File: config.mk
export PLATFORM = ihp-sg13g2
export DESIGN_NAME = imem_loader_ctrl
export DESIGN_NICKNAME = d
export VERILOG_FILES = /design/src/rtl/imem_loader_ctrl.sv
export SDC_FILE = /design/constraint.sdc
export NUM_CORES = 1
export LEC_CHECK = 0
export BUFFER_PORTS_ARGS = -buffer_cell sg13g2_buf_2
export CAP_MARGIN = 30
export CORE_MARGIN = 20
export CORE_UTILIZATION = 40
export DETAILED_ROUTE_END_ITERATION = 8
export PLACE_DENSITY = 0.69
export SLEW_MARGIN = 15
export SYNTH_ARGS = -nofsm -noshare
export SYNTH_HDL_FRONTEND = slang
export SYNTH_SLANG_ARGS = --single-unit
export TNS_END_PERCENT = 1
File: constraint.sdc
create_clock -name clk -period 3.66 [get_ports clk]
set_clock_uncertainty 0.15 [all_clocks]
set_input_delay 0.366 -clock clk [delete_from_list [all_inputs] [get_ports clk]]
set_output_delay 0.366 -clock clk [all_outputs]
set_load 0.01 [all_outputs]
File: src/rtl/imem_loader_ctrl.sv
// Boot loader / fetch arbiter for the instruction RAM: length-prefixed UART image -> RAM, then core fetch.
// Latency: last byte at t -> mem_we at t+1, stall release at t+2; rx_ready has no backpressure while loading.
module imem_loader_ctrl #(
   parameter int DEPTH_LOG2 = 10,
   parameter int PC_W       = 27
) (
   input  logic                  clk,
   input  logic                  rst,
   input  logic                  rx_valid,
   input  logic [7:0]            rx_data,
   output logic                  rx_ready,
   input  logic                  reload,
   input  logic [PC_W-1:0]       pc,
   input  logic                  fetch_req,
   output logic                  inst_valid,
   output logic                  core_stall,
   output logic                  load_done,
   output logic                  load_err,
   output logic                  mem_we,
   output logic [DEPTH_LOG2-1:0] mem_waddr,
   output logic [31:0]           mem_wdata,
   output logic [DEPTH_LOG2-1:0] mem_raddr
);

   typedef enum logic [1:0] {S_LEN, S_DATA, S_RUN, S_ERR} state_t;

   localparam logic [31:0] MAX_LEN = 32'd1 << DEPTH_LOG2;

   state_t                state_q, state_d;
   logic [1:0]            byte_cnt_q;
   logic [23:0]           asm_q;
   logic [DEPTH_LOG2:0]   word_cnt_q;
   logic [DEPTH_LOG2:0]   len_q;
   logic                  wr_pend_q;
   logic [DEPTH_LOG2-1:0] wr_addr_q;
   logic [31:0]           wr_data_q;
   logic                  fetch_q;

   logic        accept;
   logic        word_done;
   logic [31:0] word;
   logic        last_wr;
   logic        done;
   logic        unused_pc;

   assign accept    = rx_valid & rx_ready;
   assign word_done = accept && (byte_cnt_q == 2'd3);
   assign word      = {rx_data, asm_q};
   // word_cnt_q has already advanced past the pending write
   assign last_wr   = wr_pend_q && (word_cnt_q == len_q);
   assign unused_pc = ^{pc[PC_W-1:DEPTH_LOG2+2], pc[1:0]};

   always_comb begin
      state_d = state_q;
      done    = 1'b0;
      case (state_q)
         S_LEN: begin
            if (word_done) begin
               if (word == 32'd0) begin
                  state_d = S_RUN;
                  done    = 1'b1;
               end else if (word > MAX_LEN) begin
                  state_d = S_ERR;
               end else begin
                  state_d = S_DATA;
               end
            end
         end
         S_DATA: begin
            if (last_wr) begin
               state_d = S_RUN;
               done    = 1'b1;
            end
         end
         S_RUN: begin
            if (reload) state_d = S_LEN;
         end
         default: state_d = S_ERR;
      endcase
   end

   always_ff @(posedge clk) begin
      if (rst) begin
         state_q    <= S_LEN;
         byte_cnt_q <= 2'd0;
         asm_q      <= 24'd0;
         word_cnt_q <= '0;
         len_q      <= '0;
         wr_pend_q  <= 1'b0;
         wr_addr_q  <= '0;
         wr_data_q  <= 32'd0;
         fetch_q    <= 1'b0;
      end else begin
         state_q   <= state_d;
         fetch_q   <= (state_q == S_RUN) && fetch_req && !reload;
         wr_pend_q <= (state_q == S_DATA) && word_done;
         if (accept) begin
            byte_cnt_q <= byte_cnt_q + 2'd1;
            case (byte_cnt_q)
               2'd0:    asm_q[7:0]   <= rx_data;
               2'd1:    asm_q[15:8]  <= rx_data;
               2'd2:    asm_q[23:16] <= rx_data;
               default: ;
            endcase
         end
         if ((state_q == S_LEN) && word_done) begin
            len_q      <= word[DEPTH_LOG2:0];
            word_cnt_q <= '0;
         end
         if ((state_q == S_DATA) && word_done) begin
            wr_addr_q  <= word_cnt_q[DEPTH_LOG2-1:0];
            wr_data_q  <= word;
            word_cnt_q <= word_cnt_q + 1'b1;
         end
         if ((state_q == S_RUN) && reload) begin
            byte_cnt_q <= 2'd0;
            word_cnt_q <= '0;
         end
      end
   end

   // Everything is gated by rst so outputs are quiet during the reset cycles themselves
   assign rx_ready   = !rst && ((state_q == S_LEN) || (state_q == S_DATA));
   assign core_stall = rst || (state_q != S_RUN);
   assign load_done  = !rst && done;
   assign load_err   = !rst && (state_q == S_ERR);
   assign mem_we     = !rst && wr_pend_q && (state_q == S_DATA);
   assign mem_waddr  = mem_we ? wr_addr_q : '0;
   assign mem_wdata  = mem_we ? wr_data_q : 32'd0;
   assign mem_raddr  = (!rst && (state_q == S_RUN)) ? pc[DEPTH_LOG2+1:2] : '0;
   assign inst_valid = !rst && fetch_q;

endmodule

# Yosys cells after proc, flatten, opt, wreduce, memory -nomap -nowiden
# Index checks and enable logic that the tools add are counted.
dict set report classes {
  n_bitwise 1
  order_cmp 1
  muxes 15
  reduce_logical 27
  n_eq_ne 11
  add_sub_neg 2
}
# op n
set op_table {}
lappend op_table {{> comparator 32 x 11 -> 1 bit (second input constant)} 1}
lappend op_table {{logical NOT 32 bit} 1}
lappend op_table {{two-way mux 32 bit} 1}
lappend op_table {{two-way mux 11 bit} 2}
lappend op_table {{two-way mux 10 bit} 2}
lappend op_table {{logical AND 1 bit} 14}
lappend op_table {{adder 11 x 1 -> 11 bit (second input constant)} 1}
lappend op_table {{== test 11 bit} 1}
lappend op_table {{two-way mux 2 bit} 5}
lappend op_table {{== test 2 bit (second input constant)} 4}
lappend op_table {{inequality test 2 bit (second input constant)} 4}
lappend op_table {{case mux 2 bit (3 select lines)} 1}
lappend op_table {{AND reduction 2 bit} 3}
lappend op_table {{== test 2 x 1 -> 1 bit (second input constant)} 2}
lappend op_table {{logical NOT 2 bit} 2}
lappend op_table {{two-way mux 1 bit} 3}
lappend op_table {{AND reduction 3 bit} 1}
lappend op_table {{adder 2 x 1 -> 2 bit (second input constant)} 1}
lappend op_table {{logical NOT 1 bit} 2}
lappend op_table {{logical OR 1 bit} 2}
lappend op_table {{case mux 1 bit (2 select lines)} 1}
lappend op_table {{nonzero test 2 bit} 1}
lappend op_table {{OR reduction 2 bit} 1}
lappend op_table {{AND 1 bit} 1}
dict set report totals {
  regBits 94
  out_inout_bits 58
  word_cells 68
}

# Logic depth before layout (Yosys ltp)
# Gate-level depths: netlist of run 1.
dict set report logic_depth {
  depth_word 8
  ltp_mapped 7
  ltp_nobuf 5
}

# Least setup slack after synthesis of run 1
# No wires, ideal clock.
dict set report synth_timing {
  path_kind {input -> output}
  start {input rst}
  end {output load_done}
  required_ns 3.144
  arrival_ns 1.058
  path_stages 7
  path_buffers 2
  setup_slack_ns 2.086
  cell_sequence {nor2_2 nand3_1 buf_2 nor2_2 buf_2 a22oi_1 nor2b_1}
}
dict set report synth_via {
  elab_chain_cells 7
}
# element line
set synth_lines {}
lappend synth_lines {{start, declared} 8} ;# input logic rst,
lappend synth_lines {{logical NOT 1 bit *} {123, 125}}
lappend synth_lines {{logical AND 1 bit} 123} ;# assign rx_ready = !rst && ((state_q == S_LEN) || (state_q == S_DATA));
lappend synth_lines {{AND 1 bit} 46} ;# assign accept = rx_valid & rx_ready;
lappend synth_lines {{logical AND 1 bit} 47} ;# assign word_done = accept && (byte_cnt_q == 2'd3);
lappend synth_lines {{two-way mux 1 bit} 58} ;# if (word_done) begin
lappend synth_lines {{case mux 1 bit (2 select lines)} 56} ;# case (state_q)
lappend synth_lines {{logical AND 1 bit *} 125} ;# assign load_done = !rst && done;
lappend synth_lines {{end, declared} 17} ;# output logic load_done,
# Every way passes the cells marked *; elsewhere a longest branch is shown, timed or not.

# Worst setup path after layout of run 1
dict set report layout_timing {
  start {register state_q[1]}
  end {output mem_wdata[10]}
}
dict set report layout_via {
  elab_chain_cells 3
}
# element line
set layout_lines {}
lappend layout_lines {{start, declared} 29} ;# state_t state_q, state_d;
lappend layout_lines {{start signal, assigned} 94} ;# state_q <= state_d;
lappend layout_lines {{== test 2 x 1 -> 1 bit} 127} ;# assign mem_we = !rst && wr_pend_q && (state_q == S_DATA);
lappend layout_lines {{logical AND 1 bit} 127}
lappend layout_lines {{two-way mux 32 bit} 129} ;# assign mem_wdata = mem_we ? wr_data_q : 32'd0;
lappend layout_lines {{end, declared} 21} ;# output logic [31:0] mem_wdata,
# Every way passes these cells.

==> results of run 1 <==
[layout make-up]
type,instances,area (µm²)
tie,94,682
clock buffer,17,749
timing repair buffer,120,1020
fill,1181,9790
multi-input combinational,403,3490
inverter,10,56.2
sequential,94,4600
clock inverter,2,10.9
[stage by stage]
| step | cell area (µm²) | util [%] | setup WS [ps] | instances | total power [mW] |
|---|---|---|---|---|---|
| after global routing | 10600 | 52.0 | 1230 | 740 | 2.48 |
| after floorplan | 9220 | - | 2090 | 645 | 1.45 |
| after CTS | 10600 | 52.0 | 1370 | 740 | 2.44 |
| after detailed placement | 9850 | 48.3 | 1420 | 721 | 1.47 |
| final | 10600 | 52.0 | 1410 | 740 | 2.42 |
| after global placement | 9850 | 48.3 | 1450 | 721 | 1.47 |
[power by group through the flow]
stage	registers (mW)	clock network (mW)	logic (mW)
final	1.40	0.961	0.0550
after global routing	1.40	1.01	0.0627
after CTS	1.40	0.979	0.0532
after detailed placement	1.42	0	0.0530
after global placement	1.42	0	0.0517
after floorplan	1.42	0	0.0323
[cells in the final DEF, fill, tap and decap left out, types with 6 or more instances in the layout]
cell type | synthesis | final
nand2_1 | 161 | 161
nand4_1 | 9 | 9
tiehi | 1 | 94
xnor2_1 | 12 | 12
dfrbpq_1 | 94 | 94
buf_16 | 0 | 16
buf_2 | 17 | 80
nor3_1 | 8 | 8
nor2_1 | 15 | 15
nor4_1 | 7 | 7
o21ai_1 | 9 | 9
a21oi_1 | 93 | 93
and2_1 | 54 | 54
buf_1 | 25 | 40
nand3_1 | 6 | 6
inv_1 | 9 | 11
[logic make-up after synthesis]
group / count (synthesis) / share of synthesized area, %
simple gates: 282 / 27.0
compound gates: 109 / 11.8
flops: 94 / 53.9
buf+inv: 54 / 5.14
xor+xnor: 12 / 2.04
other cells: 1 / 0.0849
[sequential cells by signal, summed over array words and instances (netlist names)]
signal / count
asm_q: 24
byte_cnt_q: 2
fetch_q: 1
len_q: 11
state_q: 2
word_cnt_q: 11
wr_addr_q: 10
wr_data_q: 32
wr_pend_q: 1
[worst paths after layout]
kind                startpoint             to  slack [ps]
setup / recovery    state_q[1]  mem_wdata[10]        1410
hold / removal          reload        fetch_q          40
setup reg to reg    state_q[1]  word_cnt_q[6]        1640
hold reg to reg   wr_addr_q[8]   wr_addr_q[8]         150
[per-layer routing]
layer   vias up  GRT usage [%]
Metal1     2158              -
Metal2     1794           17.7
Metal3       34           10.4
Metal4        0              0
Metal5        -              0
==> out/results.ini, run 1 <==
[synthesis]
synth.top_cell.area_share_pct=53.9
synthFlopType=dfrbpq_1
syn_area_per_cell_um2=15.5
yosys-top-cells-count=nand2_1, dfrbpq_1, a21oi_1
netlist_top_cells_area=dfrbpq_1, nand2_1, a21oi_1
yosysMostFrequentCell=nand2_1
syn_area_um2=8550
seq_area_frac_synth_pct=53.9
yosysWarnings=1
syn_inst=552
synth_top_area_cell=dfrbpq_1
ys_ff_latch=94
ys_types=28

[min_path]
hold_path_depth=2
min_path_type=input port to flop

[setup_path]
cp-end-kind=output pin
crit_fanout=8
cpMostUsedCell=buf_1
start_kind=flop
crit_required_ps=3140
crit_cells=7
crit_buf_inv=4
cp_slowest_cell=and3_1
crit_chain=nor2_2 -> and3_1 -> buf_1 -> buf_1 -> buf_1 -> and2_1 -> buf_2
worstPathArrival_ps=1730
crit_family=buffers and inverters
crit_type=flop to output pin
reg2reg_depth=8
max_stage_delay_ps=290

[timing]
worst_slew_pin_slew_ps=425
setup_tns_ps=0
fmax_mhz=444
setup_violations=0
grt_setup_unrepaired=false
finalMaxSlewViolations=0
holdWs_ps=44.3
period_minus_slack_ps=2250
period_share_pct=61.5
drv_fanout=1
relSlewSlack_pct=83.1
hold_viol=0

[global_routing]
grt_pass1_vias=4154
grt_pass1_wl_mm=26.8
overflow=0
track_usage_pct=6.83
grt_max_degree=17
antenna_found_initial=0

[placed_design]
gp_congestion=0.559
place_hpwl_mm=13.4
port_buffers=80

[clock_tree]
cts_resized=0
ctsHoldBuffers=0
cts-buffers-inserted=17
clkSlewWorstSetupHoldPaths_ps=30
clock_sinks=94
cts-root-buf=buf_8
cts_setup_buffers=0
cts_max_level=4
tritoncts=built
clock_latency_ps=300
cts.path.max_buffers=2

[floorplanning]
die_w_um=186
tap_cells=0
fp-row-count=37
start_util_pct=41.9
fp.coreArea_um2=20400
die_h_um=186
io-pin-count=98
die-area_um2=34700

[power_and_ir_drop]
p_int_mw=2.07
p_clk_share_pct=39.7
leakagePower_nw=660
sw_frac_of_total_pct=14.4
p_per_area_nw_per_um2=228
p_comb_share_pct=2.3
seq_power_share_pct=58.0
p_switching_mw=0.349
ir_worst_vdd_mv=3.12

[detailed_routing]
avgViaCountPerCell=5.39
wl_per_cell_um=23.0
wl_metal4_um=102
vias=3986
drt_wl_total_mm=17.0
drtIter0Drc=179
wl_metal3_mm=7.55
ant_nets=0
drc_errors=0
wl_metal2_mm=9.34
first_pass_iters=4
top_layer=Metal4

[finish]
antenna_cells=0
finalNetCount=780
drive_gt1_share_pct=14.2
synthToLayoutAreaGrowth_pct=24.2

[status]
outcome=finished, violations left
violations=max-fanout violations

[job]
maxCapViolCount=0

Power figures use the tool's default switching activity.
==> inputs of run 2 (changes only) <==
--- a/config.mk
+++ b/config.mk
@@ -10,7 +10,7 @@
 export CORE_MARGIN = 20
 export CORE_UTILIZATION = 40
 export DETAILED_ROUTE_END_ITERATION = 8
-export PLACE_DENSITY = 0.69
+export PLACE_DENSITY = 0.71
 export SLEW_MARGIN = 15
 export SYNTH_ARGS = -nofsm -noshare
 export SYNTH_HDL_FRONTEND = slang
==> constraint.sdc (replaced) <==
create_clock -name clk -period 2 [get_ports clk]
set_clock_uncertainty 0.15 [all_clocks]
set_input_delay 0.2 -clock clk [delete_from_list [all_inputs] [get_ports clk]]
set_output_delay 0.2 -clock clk [all_outputs]
set_load 0.01 [all_outputs]
==> run 2 against run 1 <==
Net effect:
- the flow still finishes with violations (max-fanout violations)
- worst hold slack worse by 19 ps
- flip-flop and latch count unchanged
- core utilization increased by 1.1 points
- non-clock buffer count up 16
- via count grew 1.3%
- count of clock-buffer cells in the layout unchanged
- critical path depth rose by 1
- critical path type is now input port to output pin
- largest cell class unchanged
==> out/results.ini, run 2 (synthesized netlist as in run 1, its figures left out) <==
[status]
outcome=finished, violations left
violations=max-fanout violations

[floorplanning]
die-area_um2=34700
fp.coreArea_um2=20400
io-pin-count=98
die_h_um=186
fp-row-count=37
tap_cells=0
die_w_um=186
start_util_pct=41.9

[setup_path]
r2r-end=wr_data_q[12]
max_stage_delay_ps=360
critical_path.endpoint=load_done
crit_type=input port to output pin
reg2reg_from=state_q[1]
crit_chain=dlygate4sd3_1 -> buf_2 -> nor3_1 -> nand4_1 -> nor4_1 -> a22oi_1 -> nor2b_1 -> buf_2
cp-startpoint=rx_data[7]
start_kind=input port
crit_required_ps=1650
worstPathArrival_ps=1620
cp-end-kind=output pin
reg2reg_depth=8
r2r_slack_ps=400
cpMostUsedCell=buf_2
cp_slowest_cell=dlygate4sd3_1
crit_fanout=5

[placed_design]
port_buffers=80
place_hpwl_mm=13.2
gp_congestion=0.588
placedCellCount=726

[min_path]
hold_path_depth=4
min_path_type=input port to flop

[timing]
period_share_pct=98.6
hold_viol=0
drv_fanout=1
finalMaxSlewViolations=0
setup_tns_ps=0
setup_violations=0
worst_slew_pin_slew_ps=285
relSlewSlack_pct=88.7
grt_setup_unrepaired=false
fmax_mhz=507
period_minus_slack_ps=1970

[detailed_routing]
drt_wl_total_mm=16.7
ant_nets=0
vias=4036
avgViaCountPerCell=5.34
drtIter0Drc=216
first_pass_iters=4
drc_errors=0
wl_per_cell_um=22.1

[finish]
top_regs=wr_data_q (32), asm_q (24)
drive_gt1_share_pct=14.2
layout_commonest_cell=nand2_1
fin_cells=756
largest_register_ff_count=32
fill_cells=1165
antenna_cells=0
finalNetCount=796
synthToLayoutAreaGrowth_pct=26.8
layout_common_cells=nand2_1, dfrbpq_1, tiehi
largest_register=wr_data_q

[global_routing]
overflow=0
grt_pass1_vias=4164
grt_pass1_wl_mm=26.4
antenna_found_initial=0
grt_max_degree=17
track_usage_pct=6.71

[clock_tree]
cts-buffers-inserted=17
ctsHoldBuffers=11
clkSlewWorstSetupHoldPaths_ps=30
cts_max_level=4
clock_sinks=94
tritoncts=built
cts-root-buf=buf_8
cts_resized=0
clock_latency_ps=310
cts.path.max_buffers=2
cts_setup_buffers=0

[power_and_ir_drop]
p_per_area_nw_per_um2=410
ir_worst_vdd_mv=12.6
leakagePower_nw=652

[job]
maxCapViolCount=0

## run 2: stage by stage
stage / hold WS [ps] / power, mW / instance area [µm²] / utilization [%] / setup WS, ps
2_1_floorplan: 109 / 2.65 / 9220 / - / 742
3_3_place_gp: 136 / 2.69 / 9890 / 48.5 / 352
3_5_place_dp: 141 / 2.69 / 9890 / 48.5 / 312
4_1_cts: 7.62 / 4.46 / 10800 / 53.1 / 52.0
5_1_grt: 51.9 / 4.55 / 10800 / 53.1 / 14.8
6_report: 25.4 / 4.44 / 10800 / 53.1 / 27.3
## run 2: power by group
part / switching, mW / internal [mW] / total (mW)
Combinational: 0.0734 / 0.0396 / 0.113
Sequential: 0.00911 / 2.56 / 2.57
Clock: 0.558 / 1.20 / 1.76
## run 2: how the worst min path moves through the flow
stage                   from       endpoint  slack [ps]
6_report            rx_valid  byte_cnt_q[0]          30
5_1_grt             rx_valid  byte_cnt_q[0]          50
4_1_cts             rx_valid  byte_cnt_q[0]           8
3_5_place_dp    wr_data_q[2]   wr_data_q[2]         140
3_3_place_gp   wr_data_q[27]  wr_data_q[27]         140
2_1_floorplan         reload        fetch_q         110
## run 2: worst max-delay path: cells and delay by family
| family | cells | cell delay (ps) |
|---|---|---|
| AO/OA/AOI/OAI | 1 | 150 |
| AND/OR/NAND/NOR | 4 | 700 |
| buffers and inverters | 3 | 570 |
## run 2: metal layers
metal	up-vias	wire, µm	GRT usage (%)
Metal1	2192	-	-
Metal2	1799	9120	16.8
Metal3	43	7310	10.7
Metal4	2	229	0
Metal5	-	35	0
## run 2: layout make-up
type                    instances  area [µm²]  share of cell area (%)
flip-flops and latches         94        4600                    42.5
clock inverters                 2        10.9                   0.100
multi-input cells             403        3490                    32.3
tie cells                      94         682                    6.30
repair buffers                136        1240                    11.4
clock buffers                  17         749                    6.92
inverters                      10        56.2                   0.519
==> inputs of run 3 (changes only) <==
--- a/config.mk
+++ b/config.mk
@@ -5,7 +5,7 @@
 export SDC_FILE = /design/constraint.sdc
 export NUM_CORES = 1
 export LEC_CHECK = 0
-export BUFFER_PORTS_ARGS = -buffer_cell sg13g2_buf_2
+export BUFFER_PORTS_ARGS = -buffer_cell sg13g2_buf_1
 export CAP_MARGIN = 30
 export CORE_MARGIN = 20
 export CORE_UTILIZATION = 40
==> run 3 against run 2 <==
Net effect:
- the run still ends with max-fanout violations unresolved
- clock power hardly changed
- count of clock-buffer cells in the layout did not move
- non-clock buffer count is 10 lower
- worst hold slack got worse by 19 ps
- sequential share of layout area up 1.2 points
- combinational power is 15% lower
- via count down 0.22%
- global-route usage increased by 0.23 points
- final area decreased by 2.7%
- critical path depth shrank 2
==> out/results.ini, run 3 (synthesized netlist as in run 1, its figures left out) <==
[status]
outcome=finished, violations left
violations=max-fanout violations

[setup_path]
start_kind=flop
cpMostUsedCell=nor4_1
crit_family=simple AND/OR/NAND/NOR gates
crit_type=flop to output pin
reg2reg_depth=7
crit_buf_inv=1
crit_chain=nor4_1 -> nand4_1 -> nor4_1 -> a22oi_1 -> nor2b_1 -> buf_1
cp-end-kind=output pin
crit_required_ps=1650
crit_fanout=3
worstPathArrival_ps=1520
crit_cells=6
max_stage_delay_ps=290
cp_slowest_cell=nor4_1

[floorplanning]
die_w_um=186
fp-row-count=37
fp.coreArea_um2=20400
tap_cells=0
start_util_pct=41.9
io-pin-count=98
die-area_um2=34700
die_h_um=186

[clock_tree]
cts_resized=0
clock_sinks=94
cts-root-buf=buf_8
cts_setup_buffers=0
cts-buffers-inserted=17
clkSlewWorstSetupHoldPaths_ps=30
clock_latency_ps=290
cts.path.max_buffers=2
tritoncts=built
cts_max_level=4

[power_and_ir_drop]
p_switching_mw=0.640
sw_frac_of_total_pct=14.5
p_int_mw=3.78
p_clk_share_pct=39.7
p_per_area_nw_per_um2=420
p_comb_share_pct=2.2
leakagePower_nw=651
ir_worst_vdd_mv=4.28
seq_power_share_pct=58.1

[detailed_routing]
drc_errors=0
first_pass_iters=4
vias=4027
wl_per_cell_um=22.8
drt_wl_total_mm=17.0
drtIter0Drc=198
ant_nets=0
avgViaCountPerCell=5.40

[global_routing]
overflow=0
grt_pass1_vias=4204
grt_pass1_wl_mm=27.6
grt_max_degree=17
antenna_found_initial=0
track_usage_pct=6.94

[finish]
post-route-util_pct=51.7
layout_common_cells=nand2_1, buf_1, dfrbpq_1, tiehi, a21oi_1
largest_register=wr_data_q
drive_gt1_share_pct=3.62
finalNetCount=786
largest_register_ff_count=32
layout_commonest_cell=nand2_1
top_regs=wr_data_q (32), asm_q (24)
final_area_um2=10500
antenna_cells=0
synthToLayoutAreaGrowth_pct=23.4
fin_cells=746
fill_cells=1221

[min_path]
min_path_type=input port to flop
hold_path_depth=3

[job]
maxCapViolCount=0

[timing]
finalMaxSlewViolations=0
drv_fanout=1
hold_viol=0
grt_setup_unrepaired=false
relSlewSlack_pct=87.4
period_share_pct=93.4
fmax_mhz=535
setup_tns_ps=0
worst_slew_pin_slew_ps=317
period_minus_slack_ps=1870
holdWs_ps=6.05
setup_violations=0

[placed_design]
postPlaceCellArea_um2=9750
gp_congestion=0.595
place_hpwl_mm=13.6
placedCellCount=725
port_buffers=80

[run 3: cell types whose count changed in the layout (fill, tap and decap cells not counted)]
| cell | change |
|---|---|
| buf_4 | +2 |
| buf_2 | -82 |
| buf_1 | +79 |
| dlygate4sd3_1 | -9 |
[run 3: repair_timing]
action	4_1_cts	5_1_grt
hold buffers	2	0
endpoints found under the setup margin	0	0
hold endpoints to repair	1	0
[run 3: power groups by stage]
stage | registers [mW] | logic, mW | clock network, mW
floorplan | 2.59 | 0.0591 | 0
global placement | 2.59 | 0.0896 | 0
detailed placement | 2.59 | 0.0920 | 0
CTS | 2.57 | 0.0934 | 1.79
global route | 2.57 | 0.111 | 1.85
finish | 2.57 | 0.0966 | 1.76
[run 3: routing by layer]
layer   up-vias  global-route usage (%)  wire (µm)
Metal5        -                       0         19
Metal4        2                   0.104        454
Metal3       76                    10.7       7460
Metal2     1775                    17.8       9060
Metal1     2174                       -          -
[run 3: through the flow]
stage / power (mW) / setup WS (ps)
final: 4.43 / 132
after global placement: 2.68 / 305
after floorplan: 2.65 / 742
after CTS: 4.45 / 146
after detailed placement: 2.69 / 302
after global routing: 4.53 / 25.8
[run 3: area by class of cell]
type                            count  area, µm²  area share (%)
Clock buffer                       17        749            7.11
Clock inverter                      2       10.9           0.103
Inverter                           10       56.2           0.533
Multi-Input combinational cell    403       3490            33.1
Sequential cell                    94       4600            43.7
Tie cell                           94        682            6.47
Timing Repair Buffer              126        947            8.98
[run 3: worst paths after layout]
check	slack, ps	from	end
max	130	asm_q[11]	load_done
min	6	rx_data[1]	asm_q[1]
max reg2reg	430	state_q[1]	wr_data_q[4]
min reg2reg	140	wr_addr_q[5]	wr_addr_q[5]
[run 3: tightest hold or removal path: stages]
cell     delay (ps)
buf_1           110
nand2_1          50
a21oi_1          50
